<file path="config.mk">
export PLATFORM = ihp-sg13g2
export DESIGN_NAME = packed_field_arbiter
export DESIGN_NICKNAME = d
export VERILOG_FILES = /design/src/rtl/packed_field_arbiter.sv
export SDC_FILE = /design/constraint.sdc
export NUM_CORES = 1
export LEC_CHECK = 0
export ABC_CLOCK_PERIOD_IN_PS = 2300
export BUFFER_PORTS_ARGS = -buffer_cell sg13g2_buf_2
export CORE_AREA = 20 20 83 86
export CTS_CLUSTER_SIZE = 5
export DETAILED_ROUTE_END_ITERATION = 16
export DIE_AREA = 0 0 103 106
export HOLD_SLACK_MARGIN = 0.12
export PLACE_DENSITY = 0.72
export SLEW_MARGIN = 5
export SYNTH_ARGS = -nofsm -noshare
export SYNTH_HDL_FRONTEND = slang
export SYNTH_SLANG_ARGS = --single-unit
</file>
<file path="constraint.sdc">
create_clock -name clk -period 2.3 [get_ports clk]
set_input_delay 0.115 -clock clk [delete_from_list [all_inputs] [get_ports clk]]
set_output_delay 0.115 -clock clk [all_outputs]
set_load 0.01 [all_outputs]
</file>
<file path="src/rtl/packed_field_arbiter.sv">
// Round-robin arbiter sharing one packed {x,y,z} status register among NUM_REQ writers.
// Optional parity self-check enabled by defining PACKED_FIELD_ARB_PARITY_EN.

module pfa_field #(
  parameter int W = 1
)(
  input  logic [W-1:0] cur,
  input  logic [W-1:0] wdata,
  input  logic         we,
  output logic [W-1:0] nxt
);
  assign nxt = we ? wdata : cur;
endmodule

module packed_field_arbiter #(
  parameter int NUM_REQ  = 4,
  parameter int FIELD_W  = 1,
  parameter int MAX_HOLD = 4,
  localparam int ID_W    = (NUM_REQ > 1) ? $clog2(NUM_REQ) : 1
)(
  input  logic                           clk,
  input  logic                           rst_n,
  input  logic [NUM_REQ-1:0]             req_valid,
  input  logic [NUM_REQ-1:0]             req_lock,
  input  logic [3*NUM_REQ-1:0]           req_wmask,
  input  logic [3*FIELD_W*NUM_REQ-1:0]   req_wdata,
  output logic [NUM_REQ-1:0]             req_ready,
  output logic [ID_W-1:0]                grant_id,
  output logic                           busy,
  output logic [3*FIELD_W-1:0]           st_packed,
  output logic [FIELD_W-1:0]             st_x,
  output logic [FIELD_W-1:0]             st_y,
  output logic [FIELD_W-1:0]             st_z
`ifdef PACKED_FIELD_ARB_PARITY_EN
  ,
  output logic                           st_parity,
  output logic                           parity_err
`endif
);
  localparam int HC_W = $clog2(MAX_HOLD) + 1;
  localparam int SW   = 3*FIELD_W;

  typedef enum logic {IDLE, OWNED} state_t;

  state_t          state, state_n;
  logic [ID_W-1:0] ptr, ptr_n, owner, owner_n, owner_inc, win;
  logic [HC_W-1:0] hold, hold_n;
  logic            xfer;
  logic [2:0]      wm [NUM_REQ];
  logic [SW-1:0]   wd [NUM_REQ];
  logic [2:0]      wm_o;
  logic [SW-1:0]   wd_o, st_n;

  for (genvar g = 0; g < NUM_REQ; g++) begin : g_req
    assign wm[g] = req_wmask[3*g +: 3];
    assign wd[g] = req_wdata[SW*g +: SW];
  end

  assign wm_o = wm[owner];
  assign wd_o = wd[owner];

  // Mask bit f guards field slice f, so bit2 lands on x in the MSBs.
  for (genvar f = 0; f < 3; f++) begin : g_fld
    pfa_field #(.W(FIELD_W)) u_fld (
      .cur   (st_packed[f*FIELD_W +: FIELD_W]),
      .wdata (wd_o[f*FIELD_W +: FIELD_W]),
      .we    (xfer & wm_o[f]),
      .nxt   (st_n[f*FIELD_W +: FIELD_W])
    );
  end

  // Scan downward so the lowest offset from ptr is the last (winning) assignment.
  always_comb begin : arb
    logic [ID_W:0] idx;
    win = '0;
    idx = '0;
    for (int i = NUM_REQ-1; i >= 0; i--) begin
      idx = {1'b0, ptr} + (ID_W+1)'(i);
      if (idx >= (ID_W+1)'(NUM_REQ)) idx = idx - (ID_W+1)'(NUM_REQ);
      if (req_valid[idx[ID_W-1:0]]) win = idx[ID_W-1:0];
    end
  end

  assign owner_inc = (owner == ID_W'(NUM_REQ-1)) ? '0 : owner + 1'b1;

  always_ff @(posedge clk) begin
    if (!rst_n) begin
      state     <= IDLE;
      ptr       <= '0;
      owner     <= '0;
      hold      <= '0;
      st_packed <= '0;
    end else begin
      state     <= state_n;
      ptr       <= ptr_n;
      owner     <= owner_n;
      hold      <= hold_n;
      st_packed <= st_n;
    end
  end

  always_comb begin
    state_n = state;
    ptr_n   = ptr;
    owner_n = owner;
    hold_n  = hold;
    xfer    = 1'b0;
    case (state)
      IDLE: begin
        if (|req_valid) begin
          state_n = OWNED;
          owner_n = win;
          hold_n  = '0;
        end
      end
      OWNED: begin
        xfer = req_valid[owner];
        // Dropping valid releases exactly like an unlocked transfer, minus the write.
        if (!req_valid[owner] || !req_lock[owner] || hold == HC_W'(MAX_HOLD-1)) begin
          state_n = IDLE;
          ptr_n   = owner_inc;
        end else begin
          hold_n  = hold + 1'b1;
        end
      end
      default: state_n = IDLE;
    endcase
  end

  always_comb begin
    req_ready = '0;
    if (state == OWNED) req_ready[owner] = 1'b1;
  end

  assign busy     = (state == OWNED);
  assign grant_id = owner;
  assign st_x     = st_packed[2*FIELD_W +: FIELD_W];
  assign st_y     = st_packed[FIELD_W +: FIELD_W];
  assign st_z     = st_packed[0 +: FIELD_W];

`ifdef PACKED_FIELD_ARB_PARITY_EN
  logic [SW-1:0] fmask;
  for (genvar f = 0; f < 3; f++) begin : g_pmask
    assign fmask[f*FIELD_W +: FIELD_W] = {FIELD_W{wm_o[f]}};
  end

  always_ff @(posedge clk) begin
    if (!rst_n) begin
      st_parity  <= 1'b0;
      parity_err <= 1'b0;
    end else begin
      st_parity  <= ^st_n;
      parity_err <= xfer && ((^(st_n & fmask)) != (^(wd_o & fmask)));
    end
  end
`endif

endmodule

</file>
==> After elaboration in Yosys (flattened, before gate mapping) <==
Index checks and enable logic that the tools add are counted.
{ "op_classes": {"add_sub_neg": 9, "n_lt_le_gt_ge": 11, "n_eq_ne": 4, "n_mux": 37, "bitwise": 5, "reduce_logical": 9} }
{ "ops": {"columns": ["op", "count"], "rows": [
  ["$mux W2", 9],
  ["$mux W3", 6],
  ["$lt A2 B3 Y1 const B", 5],
  ["$bmux W1 S2", 6],
  ["$bmux W3 S2", 2],
  ["$ge A3 B3 Y1 const B", 4],
  ["$mux W1", 10],
  ["$sub A2 B1 Y2 const B", 4],
  ["$add A2 B2 Y3 const B", 2],
  ["$pmux W3 S2", 1],
  ["$reduce_and A2 Y1", 3],
  ["$mux W4", 1],
  ["$ne A2 B2 Y1 const B", 2],
  ["$reduce_or A4 Y1", 1],
  ["$add A2 B1 Y3 const B", 1],
  ["$add A3 B1 Y3 const B", 1],
  ["$and A1 B1 Y1", 3],
  ["$eq A3 B2 Y1 const B", 1],
  ["$ge A2 B3 Y1 const B", 1],
  ["$not A2 Y3", 1],
  ["$add A2 B1 Y2 const B", 1],
  ["$demux W1 S2", 1],
  ["$eq A2 B2 Y1 const B", 1],
  ["$ge A2 B1 Y1 const B", 1],
  ["5 further kinds", 7]
]} }
{ "word_totals": {"regBits": 11, "inputBits": 34, "output_inout_bits": 13, "wordCells": 82} }

==> Logic depth before layout (Yosys ltp) <==
Gate-level depths: netlist of run 1.
{ "depth": {"depth_word": 9, "ltp_mapped": 6, "mapped_depth_nobuf": 4} }

==> Modules after synthesis <==
A second synthesis of run 1 with hierarchy kept.
{ "hier_totals": {"hier_cells": 103, "area_unflattened_um2": 1633.0} }
{ "by_module_without_submodules": {"columns": ["mod", "instances", "cells_each", "area_per_inst_um2", "seq_area_each_um2"], "rows": [
  ["packed_field_arbiter", 1, 100, 1578.5, 538.9],
  ["pfa_field", 3, 1, 18.1, 0.0]
]} }

==> Worst setup path before layout of run 1 <==
Ideal clock, no wire load.
{ "synth_path": {"path_kind": "reg2reg", "from": "register owner[0] (netlist: grant_id[0])", "to": "register hold[1]", "setup_ns": 0.122, "arrival_ns": 0.824, "required_time_ns": 2.178, "setup_slack_ns": 1.354, "path_stages_with_launch": 5, "n_path_buf": 0, "synth_period_minus_slack_ns": 0.946, "cell_sequence": "dfrbpq_1 inv_4 mux4_1 nor3_2 mux2_1"} }
{ "synth_between": {"elab_chain_cells": 7, "word_cells_on_any_way": 10, "cone_classes": "eq/ne: 1; mux: 4; reduce/logical: 5"} }
{ "synth_lines": {"columns": ["item", "line_no", "rtl"], "rows": [
  ["start, declared", "46", "logic [ID_W-1:0] ptr, ptr_n, owner, owner_n, owner_inc, win;"],
  ["start signal, assigned", "96", "owner <= owner_n;"],
  ["$bmux W1 S2", "119", "if (!req_valid[owner] || !req_lock[owner] || hold == HC_W'(MAX_HOLD-1)) begin"],
  ["$mux W1 (implied by the code)", "119", null],
  ["$logic_not A1 Y1", "119", null],
  ["$logic_or A1 B1 Y1 * (2 in a row)", "119", null],
  ["$ne A2 B2 Y1 (no line) *", null, null],
  ["$reduce_and A2 Y1 (no line) *", null, null],
  ["end signal, assigned", "97", "hold <= hold_n;"],
  ["end, declared", "47", "logic [HC_W-1:0] hold, hold_n;"]
]} }
Mark *: on every way between the ends. The rest lies on a longest branch, timed or not. The select of a mux whose other input is x is not followed.
A chain may end at the register's enable or synchronous reset.

==> Worst setup path after layout of run 1 <==
{ "layout_path": {"from": "register owner[0] (netlist: grant_id[0])", "to": "register ptr[1]"} }
{ "layout_between": {"elab_chain_cells": 6, "word_cells_on_any_way": 12, "cone_classes": "add/sub: 1; eq/ne: 1; mux: 5; reduce/logical: 5"} }
{ "layout_lines": {"columns": ["item", "line_no", "rtl"], "rows": [
  ["$bmux W1 S2", "119", null],
  ["$mux W1 (implied by the code)", "119", null],
  ["$logic_not A1 Y1", "119", null],
  ["$logic_or A1 B1 Y1 (2 in a row)", "119", null],
  ["$reduce_and A2 Y1 (no line)", null, null],
  ["end signal, assigned", "95", "ptr <= ptr_n;"],
  ["end, declared", "46", null]
]} }
Several ways; a longest one is shown, not always the timed one. The select of a mux whose other input is x is not followed.

==> results of run 1 <==
## cell families after synthesis
group	share of synthesized area (%)
AOI/OAI and AO/OA	12.95
xor gates and xnor gates	0.8705
buffers and inverters	10.01
DFF	32.32
muxes	19.37
other	0.4353
and+or+nand+nor	24.05
## cells in the mapped netlist (all sizes together)
library cell	instances	area, um^2
nor2	5	36.29
dfrbpq	11	538.9
or2	2	18.14
mux2	1	18.14
xor2	1	14.52
nand2b	2	18.14
nor4	1	10.89
nand3	11	99.79
nand2	11	90.72
nor2b	1	9.072
nand3b	1	12.70
a21oi	8	72.58
tiehi	1	7.258
and3	2	25.40
and2	3	27.22
or3	1	12.70
or4	1	14.52
inv	8	48.99
nor3	2	25.40
mux4	8	304.8
o21ai	11	99.79
buf	9	117.9
a221oi	3	43.55
## layout make-up
class                           instances  area [um^2]  area share [%]
Multi-Input combinational cell         75        954.4           44.92
Sequential cell                        11        538.9           25.36
Inverter                                8        48.99           2.306
Clock inverter                          1        5.443          0.2562
Timing Repair Buffer                   52        469.9           22.12
Clock buffer                            3        27.22           1.281
Tie cell                               11        79.83           3.757
## per-stage QoR
stage,area [um^2],setup WS (ns),utilization [%]
after floorplan,1740,1.354,-
after detailed placement,2076,1.048,55.00
after global routing,2125,0.9403,56.30
after CTS,2125,1.014,56.30
final,2125,1.010,56.30
after global placement,2076,1.072,55.00
## worst max path at each step
| stage | startpoint | endpoint |
|---|---|---|
| after floorplan | grant_id[0] | hold[1] |
| after global placement | grant_id[0] | hold[1] |
| after detailed placement | grant_id[0] | ptr[1] |
| after CTS | grant_id[0] | ptr[1] |
| after global routing | grant_id[0] | ptr[1] |
| final | grant_id[0] | ptr[1] |
## state kept, by name (all words and copies together), names as in the netlist
name	cells
st_packed	3
busy	1
hold	3
grant_id	2
ptr	2
## worst max-delay path, cell delays in order, from the launching register on
cell and delay, ns:
dfrbpq_1 0.28, buf_1 0.27, inv_4 0.07, mux4_1 0.29, o21ai_1 0.10, a221oi_1 0.15
## power by group through the flow
stage          sequential, W  clock (W)  combinational, W
2_1_floorplan       0.000284          0         0.0000851
3_3_place_gp        0.000286          0          0.000117
3_5_place_dp        0.000287          0          0.000119
4_1_cts             0.000281  0.0000750          0.000122
5_1_grt             0.000282  0.0000835          0.000132
6_report            0.000281  0.0000727          0.000122
## per-layer routing
layer   GRT usage, %  vias to the layer above  share of wire [%]  wire length (um)
Metal1             -                      491                  -                 -
Metal2         14.85                      412                 56              2351
Metal3         7.735                       12                 42              1781
Metal4             0                        0                1.5                64
Metal5             0                        -                  0                 0
## repair_timing
action,CTS,global route
gates resized for setup,0,0
hold buffers,1,0
hold endpoints to repair,1,0
==> qor.yml, run 1 <==
run_status:
  status: "complete, no violations"
logic_synthesis:
  avgSynthCellArea_um2: 16.03
  ys_types: 28
  syn_inst: 104
  ys_ff_latch: 11
  yosys_warnings: 1
  synthesis.area_um2: 1667
  seq_area_frac_synth_pct: 32.32
pwr:
  power_switching_share_pct: 23.52
  power_leakage_nw: 112.9
  p_clk_share_pct: 15.3
  intPower_w: 0.0003638
  combPwrFrac_pct: 25.6
  p_sw_w: 0.0001119
  ir_drop_mv: 1.842
  p_seq_share_pct: 59.1
  p_per_area_nw_per_um2: 224.0
  totalPowerFinal_w: 0.0004758
timing:
  clock_skew_ns: 0.0009396
  worst_slew_pin_slew_ns: 0.2619
  slew_headroom_pct: 89.55
  min_period_over_period_pct: 56.08
  maxSlewViolCount: 0
  totalNegativeSetupSlack_ns: 0
  finalHoldViolations: 0
  fanout_violations: 0
  finalCriticalPeriod_ns: 1.290
  rsz0062_at_grt: "false"
  finalSetupViolations: 0
  fmax_mhz: 775.3
  timing.hold.ws_ns: 0.2397
place:
  hpwlAfterDp_um: 3511
  dp.cells: 156
  numPortBuffers: 46
  gp_congestion: 0.6070
routing:
  wl_um: 4198
  wire_per_inst_um: 26.07
  ant_nets: 0
  drc: 0
  via_per_inst: 5.683
  firstDrtPassIters: 4
  vias: 915
  drt-initial-drc-count: 45
cts:
  cts_made_buffers: 3
  cts_tree: "done"
  cts-root-buf: "buf_2"
  path_clk_slew_ns: 0.07
  postCtsSetupRepairBufs: 0
  cts_max_level: 1
  ctsLongestPathBuffers: 2
  clkSinkCount: 11
  clock_latency_ns: 0.17
floorplan:
  rows: 16
  die_y_um: 106
  coreArea_um2: 3774
  ios: 47
  taps: 0
  fp.dieW_um: 103
  die-area_um2: 10920
  start_util_pct: 44.18
cells_and_area:
  final_cells: 161
  final_layout_size_suffix_gt1_share_pct: 33.54
  nNetsFinal: 196
  syn2layout_area_growth_pct: 27.42
  mostFrequentLayoutCells: "buf_2, o21ai_1, nand3_1, dfrbpq_1, tiehi"
  fillCellCount: 225
  final_common_cell: "buf_2"
  diodes: 0
grt:
  groute.usage.overall_pct: 5.375
  grt_overflow: 0
  grt_max_degree: 9
  grt_pass1_vias: 931
  grt_antenna_before_repair: 0
  grt_first_pass_wirelength_um: 6307
worst_setup_path:
  crit_required_ns: 2.34
  crit_fanout: 8
  critPathArrivalTime_ns: 1.33
  r2r_end: "ptr[1]"
  crit_type: "reg2reg"
  cp-start-kind: "flop"
  regToRegSetupSlack_ns: 1.01
  end_kind: "flop"
  reg2reg_from: "grant_id[0]"
  reg2reg_depth: 5
hold_path:
  holdCritStartpoint: "req_lock[0]"
  hold_end: "ptr[0]"
  whs_path_depth: 4
  hp-class: "in2reg"
run:
  drv_cap: 0
Power figures use the tool's default switching activity.
==> run 2, diff against run 1 <==
--- a/config.mk
+++ b/config.mk
@@ -5,7 +5,7 @@
 export SDC_FILE = /design/constraint.sdc
 export NUM_CORES = 1
 export LEC_CHECK = 0
-export ABC_CLOCK_PERIOD_IN_PS = 2300
+export ABC_CLOCK_PERIOD_IN_PS = 1200
 export BUFFER_PORTS_ARGS = -buffer_cell sg13g2_buf_2
 export CORE_AREA = 20 20 83 86
 export CTS_CLUSTER_SIZE = 5
==> constraint.sdc (replaced) <==
create_clock -name clk -period 1.2 [get_ports clk]
set_input_delay 0.06 -clock clk [delete_from_list [all_inputs] [get_ports clk]]
set_output_delay 0.06 -clock clk [all_outputs]
set_load 0.01 [all_outputs]
==> run 2 against run 1 <==
Against the previous run: core utilization grew 0.43 points; register-to-register slack lost 0.89 ns; die area stayed put; critical path depth decreased by 1; non-clock buffer count increased by 2; largest power group unchanged.
==> qor.yml, run 2 (synthesized netlist as in run 1, its figures left out) <==
worst_setup_path:
  critPathArrivalTime_ns: 1.02
  cp-start-kind: "flop"
  end_kind: "output pin"
  crit_type: "reg2out"
  path_common_cell: "buf_1"
  regToRegSetupSlack_ns: 0.12
  reg2reg_from: "grant_id[1]"
  crit_fanout: 8
  cpMaxStageDelayCell: "dfrbpq_1"
  cpPeakStageDelay_ns: 0.34
  reg2reg_depth: 5
  crit_required_ns: 1.14
  cp_cell_sequence: "buf_1, buf_1, and2_1, buf_2"
  r2r_end: "ptr[1]"
routing:
  vias: 939
  drt-initial-drc-count: 48
  wl_um: 4430
  drc: 0
  wl_metal4_um: 94
  wire_per_inst_um: 27.18
  ant_nets: 0
  drt-metal2-wl_um: 2475
  firstDrtPassIters: 4
  metal3_length_um: 1859
  via_per_inst: 5.761
  top_layer: "Metal4"
floorplan:
  ios: 47
  start_util_pct: 44.18
  coreArea_um2: 3774
  rows: 16
  die-area_um2: 10920
  fp.dieW_um: 103
  die_y_um: 106
  taps: 0
cells_and_area:
  final_util_pct: 56.73
  final_common_cell: "buf_2"
  fillCellCount: 227
  top_regs: "hold: 3 flops, st_packed: 3 flops"
  nNetsFinal: 198
  final_cells: 163
  diodes: 0
  mostFrequentLayoutCells: "buf_2, o21ai_1, nand3_1, dfrbpq_1, tiehi"
  final_layout_size_suffix_gt1_share_pct: 33.74
  syn2layout_area_growth_pct: 28.40
timing:
  final.setup.worst_slack_ns: 0.1179
  fanout_violations: 0
  fmax_mhz: 924.1
  slew_headroom_pct: 90.83
  finalSetupViolations: 0
  finalHoldViolations: 0
  maxSlewViolCount: 0
  totalNegativeSetupSlack_ns: 0
  worst_slew_pin_slew_ns: 0.2299
  clock_skew_ns: 0.006219
  finalCriticalPeriod_ns: 1.082
  min_period_over_period_pct: 90.17
  rsz0062_at_grt: "false"
pwr:
  power_switching_share_pct: 23.43
  p_sw_w: 0.0002140
  totalPowerFinal_w: 0.0009135
  intPower_w: 0.0006994
  p_clk_share_pct: 14.8
  power_leakage_nw: 110.5
  p_seq_share_pct: 59.4
  ir_drop_mv: 6.840
  p_per_area_nw_per_um2: 426.7
  combPwrFrac_pct: 25.8
cts:
  path_clk_slew_ns: 0.07
  cts_tree: "done"
  cts_max_level: 1
  clkSinkCount: 11
  cts_made_buffers: 3
  postCtsSetupRepairBufs: 0
  ctsLongestPathBuffers: 2
  cts-root-buf: "buf_2"
  clock_latency_ns: 0.17
place:
  dp.cells: 158
  numPortBuffers: 46
  hpwlAfterDp_um: 3839
  gp_congestion: 0.5940
  dp_slack_ns: 0.1147
run_status:
  status: "complete, no violations"
hold_path:
  hold_end: "grant_id[0]"
  whs_path_depth: 4
  holdCritStartpoint: "req_valid[3]"
  hp-class: "in2reg"
grt:
  grt_overflow: 0
  grt_antenna_before_repair: 0
  grt_max_degree: 9
  grt_pass1_vias: 937
  grt_first_pass_wirelength_um: 6638
  groute.usage.overall_pct: 5.683
run:
  drv_cap: 0
run 2: worst max-delay path by stage:
stage,slack [ns],cells past startpoint,startpoint,end
2_1_floorplan,0.25,4,grant_id[0],hold[1]
3_3_place_gp,0.17,5,grant_id[0],st_packed[1]
3_5_place_dp,0.11,5,grant_id[0],st_packed[1]
4_1_cts,0.08,5,grant_id[0],st_packed[1]
5_1_grt,0.003,5,grant_id[1],ptr[1]
6_report,0.12,4,grant_id[1],req_ready[2]
run 2: final cells by class:
type                            instances  area [um^2]  share of cell area [%]
Clock buffer                            3        27.22                   1.271
Clock inverter                          1        5.443                  0.2542
Inverter                                8        48.99                   2.288
Multi-Input combinational cell         75        954.4                   44.58
Sequential cell                        11        538.9                   25.17
Tie cell                               11        79.83                   3.729
Timing Repair Buffer                   54        486.3                   22.71
run 2: power groups by stage:
| stage | logic, W | registers, W | clock network [W] |
|---|---|---|---|
| after global placement | 0.000223 | 0.000551 | 0 |
| after global routing | 0.000255 | 0.000545 | 0.000151 |
| after floorplan | 0.000163 | 0.000544 | 0 |
| after CTS | 0.000235 | 0.000543 | 0.000140 |
| final | 0.000236 | 0.000543 | 0.000135 |
| after detailed placement | 0.000232 | 0.000553 | 0 |
run 2: routing by layer:
| metal | vias to the layer above | GRT usage [%] |
|---|---|---|
| Metal1 | 498 | - |
| Metal2 | 416 | 15.82 |
| Metal3 | 25 | 8.097 |
| Metal4 | 0 | 0 |
| Metal5 | - | 0 |
run 2: repair_timing:
item,4_1_cts,5_1_grt
endpoints found under the hold margin,3,0
resized for setup,0,1
setup endpoints to repair,0,1
hold buffers,1,0
run 2: worst max-delay path: cells and delay by family, from the launching register on:
| kind | cells | cell delay (ns) |
|---|---|---|
| flip-flops | 1 | 0.34 |
| AND/OR/NAND/NOR | 1 | 0.10 |
| buffers and inverters | 3 | 0.41 |
run 2: through the flow:
stage / hold slack [ns] / cell area [um^2]
2_1_floorplan: 0.1727 / 1740
3_3_place_gp: 0.2737 / 2090
3_5_place_dp: 0.2747 / 2090
4_1_cts: 0.1780 / 2139
5_1_grt: 0.1741 / 2141
6_report: 0.1852 / 2141
==> run 3, diff against run 2 <==
--- a/config.mk
+++ b/config.mk
@@ -5,6 +5,7 @@
 export SDC_FILE = /design/constraint.sdc
 export NUM_CORES = 1
 export LEC_CHECK = 0
+export ABC_AREA = 1
 export ABC_CLOCK_PERIOD_IN_PS = 1200
 export BUFFER_PORTS_ARGS = -buffer_cell sg13g2_buf_2
 export CORE_AREA = 20 20 83 86
@@ -12,7 +13,7 @@
 export DETAILED_ROUTE_END_ITERATION = 16
 export DIE_AREA = 0 0 103 106
 export HOLD_SLACK_MARGIN = 0.12
-export PLACE_DENSITY = 0.72
+export PLACE_DENSITY = 0.78
 export SLEW_MARGIN = 5
 export SYNTH_ARGS = -nofsm -noshare
 export SYNTH_HDL_FRONTEND = slang
==> run 3 against run 2 <==
Against the previous run: final cell count increased by 36%; sequential power increased by 7.2%; count of clock-buffer cells in the layout unchanged; fmax decreased by 4.6%; largest power group unchanged.
==> qor.yml, run 3 <==
run_status:
  status: "complete, no violations"
cts:
  ctsLongestPathBuffers: 2
  path_clk_slew_ns: 0.08
  clkSinkCount: 11
  cts_tree: "done"
  cts_made_buffers: 3
  cts_max_level: 1
  clock_latency_ns: 0.17
  cts-root-buf: "buf_2"
grt:
  grt_max_degree: 9
  grt_pass1_vias: 1203
  grt_overflow: 0
  grt_antenna_before_repair: 0
  groute.usage.overall_pct: 6.040
  grt_first_pass_wirelength_um: 7365
timing:
  fanout_violations: 0
  finalCriticalPeriod_ns: 1.134
  clock_skew_ns: 0.008737
  maxSlewViolCount: 0
  finalSetupViolations: 0
  finalHoldViolations: 0
  fmax_mhz: 882.0
  slew_headroom_pct: 91.22
  worst_slew_pin_slew_ns: 0.2202
  min_period_over_period_pct: 94.48
routing:
  wl_um: 4753
  ant_nets: 0
  firstDrtPassIters: 4
  wire_per_inst_um: 21.41
  vias: 1172
  via_per_inst: 5.279
  drc: 0
  drt-initial-drc-count: 54
hold_path:
  whs_path_depth: 4
  hold_end: "st_packed[1]"
  hp-class: "in2reg"
  holdCritStartpoint: "req_wdata[10]"
worst_setup_path:
  r2r_end: "hold[1]"
  reg2reg_depth: 10
  reg2reg_from: "grant_id[1]"
  crit_required_ns: 1.25
  regToRegSetupSlack_ns: 0.07
  cp_cell_sequence: "buf_2, nor2_2, nand2_2, nand2_2, nor2_2, nor2_2, nand2_2, nand2_2, nand2_1, a21oi_1"
  cpMaxStageDelayCell: "dfrbpq_2"
  crit_fanout: 8
  crit_type: "reg2reg"
  cp-start-kind: "flop"
  end_kind: "flop"
  path_common_cell: "nand2_2"
  cpPeakStageDelay_ns: 0.25
  critPathArrivalTime_ns: 1.18
pwr:
  p_per_area_nw_per_um2: 481.1
  ir_drop_mv: 6.183
  power_leakage_nw: 95.26
  totalPowerFinal_w: 0.001144
place:
  gp_congestion: 0.5415
  hpwlAfterDp_um: 4056
  numPortBuffers: 46
  dp.cells: 215
floorplan:
  die-area_um2: 10920
  start_util_pct: 50.00
  fp.dieW_um: 103
  rows: 16
  ios: 47
  coreArea_um2: 3774
  taps: 0
  die_y_um: 106
cells_and_area:
  final_layout_size_suffix_gt1_share_pct: 33.33
  final_common_cell: "buf_2"
  final_cells: 222
  fillCellCount: 229
  syn2layout_area_growth_pct: 26.06
  top_regs: "hold: 3 flops, st_packed: 3 flops"
  mostFrequentLayoutCells: "buf_2, nand2_1, nor2_1, inv_1, a22oi_1"
  multi_input_area_um2: 1098
  seqCellArea_um2: 544.3
  diodes: 0
  nNetsFinal: 257
logic_synthesis:
  syn_inst: 158
  ys_ff_latch: 11
  synth.most_common_cell: "nand2_1"
  ys.flop_type: "dfrbpq_1"
  avgSynthCellArea_um2: 11.94
  seq_area_frac_synth_pct: 28.56
  synth_top_area_share_pct: 28.56
  yosys_warnings: 1
  synth_top_cells_by_area: "dfrbpq_1, nand2_1, nor2_1, a22oi_1, a21oi_1"
  yosys.area.top_type: "dfrbpq_1"
  ys_types: 24
  synthesis.area_um2: 1887
  netlist_top_cells_count: "nand2_1, nor2_1, a22oi_1, inv_1, dfrbpq_1"
run:
  drv_cap: 0
==> run 3: cell types whose count changed in the layout (fill, tap and decap cells not counted), moves of 4 or more <==
cell,change
inv_1,+4
nor2b_1,+6
nand2_1,+26
a22oi_1,+12
nor2_2,+6
nor2_1,+17
mux4_1,-8
nand2_2,+4
nand3_1,-5
nor3_1,+7
o21ai_1,-7
==> run 3: final cells by class <==
class                           instances  area share [%]
Clock buffer                            3           1.144
Tie cell                               11           3.356
Inverter                               16           4.958
Timing Repair Buffer                   56           21.28
Clock inverter                          1          0.2288
Multi-Input combinational cell        124           46.15
Sequential cell                        11           22.88
==> run 3: routing by layer <==
| layer | routed length, um | vias up | track usage, % |
|---|---|---|---|
| Metal4 | 89 | 0 | 0 |
| Metal5 | 0 | - | 0 |
| Metal1 | - | 640 | - |
| Metal2 | 2684 | 512 | 16.14 |
| Metal3 | 1978 | 20 | 9.085 |
==> run 3: repair_timing <==
item / in CTS / in global routing
resized for setup: 1 / 6
pin swaps: 0 / 2
setup buffers: 0 / 2
hold buffers: 1 / 0
endpoints found under the hold margin: 1 / 0
setup endpoints to repair: 3 / 11
cloned: 0 / 0
==> run 3: cells by family after synthesis <==
kind of cell	share of synthesized area, %
AOI/OAI and AO/OA	13.63
and+or+nand+nor	42.99
other	0.3847
xor gates and xnor gates	1.539
DFF	28.56
buffers and inverters	12.89
==> run 3: critical path: cells and delay by family (launching register included) <==
kind,cells,cell delay [ns]
and+or+nand+nor,8,0.60
DFF,1,0.25
buffers and inverters,1,0.10
AOI/OAI and AO/OA,1,0.06
==> run 3: where the power goes <==
| part | switching (W) | internal, W |
|---|---|---|
| Sequential | 0.0000397 | 0.000542 |
| Clock | 0.0000870 | 0.0000528 |
| Combinational | 0.000239 | 0.000183 |
==> run 3: worst max-delay path by stage <==
| stage | slack (ns) | endpoint | cells past startpoint | startpoint |
|---|---|---|---|---|
| after floorplan | 0.15 | hold[0] | 10 | grant_id[1] |
| after global placement | 0.06 | ptr[0] | 9 | grant_id[1] |
| after detailed placement | -0.009 | ptr[0] | 9 | grant_id[1] |
| after CTS | 0.03 | ptr[0] | 9 | grant_id[0] |
| after global routing | -0.01 | hold[1] | 9 | grant_id[1] |
| final | 0.07 | hold[1] | 10 | grant_id[1] |
==> run 3: metrics by stage <==
stage / hold slack [ns] / util, % / setup TNS [ns] / setup slack (ns) / area (um^2)
after floorplan: 0.1471 / - / 0 / 0.1469 / 1960
after global placement: 0.2473 / 61.01 / 0 / 0.05695 / 2302
after detailed placement: 0.2481 / 61.01 / -0.009336 / -0.009336 / 2302
after CTS: 0.1793 / 62.36 / 0 / 0.03491 / 2353
after global routing: 0.1805 / 63.03 / -0.03351 / -0.01425 / 2379
final: 0.1788 / 63.03 / 0 / 0.06622 / 2379
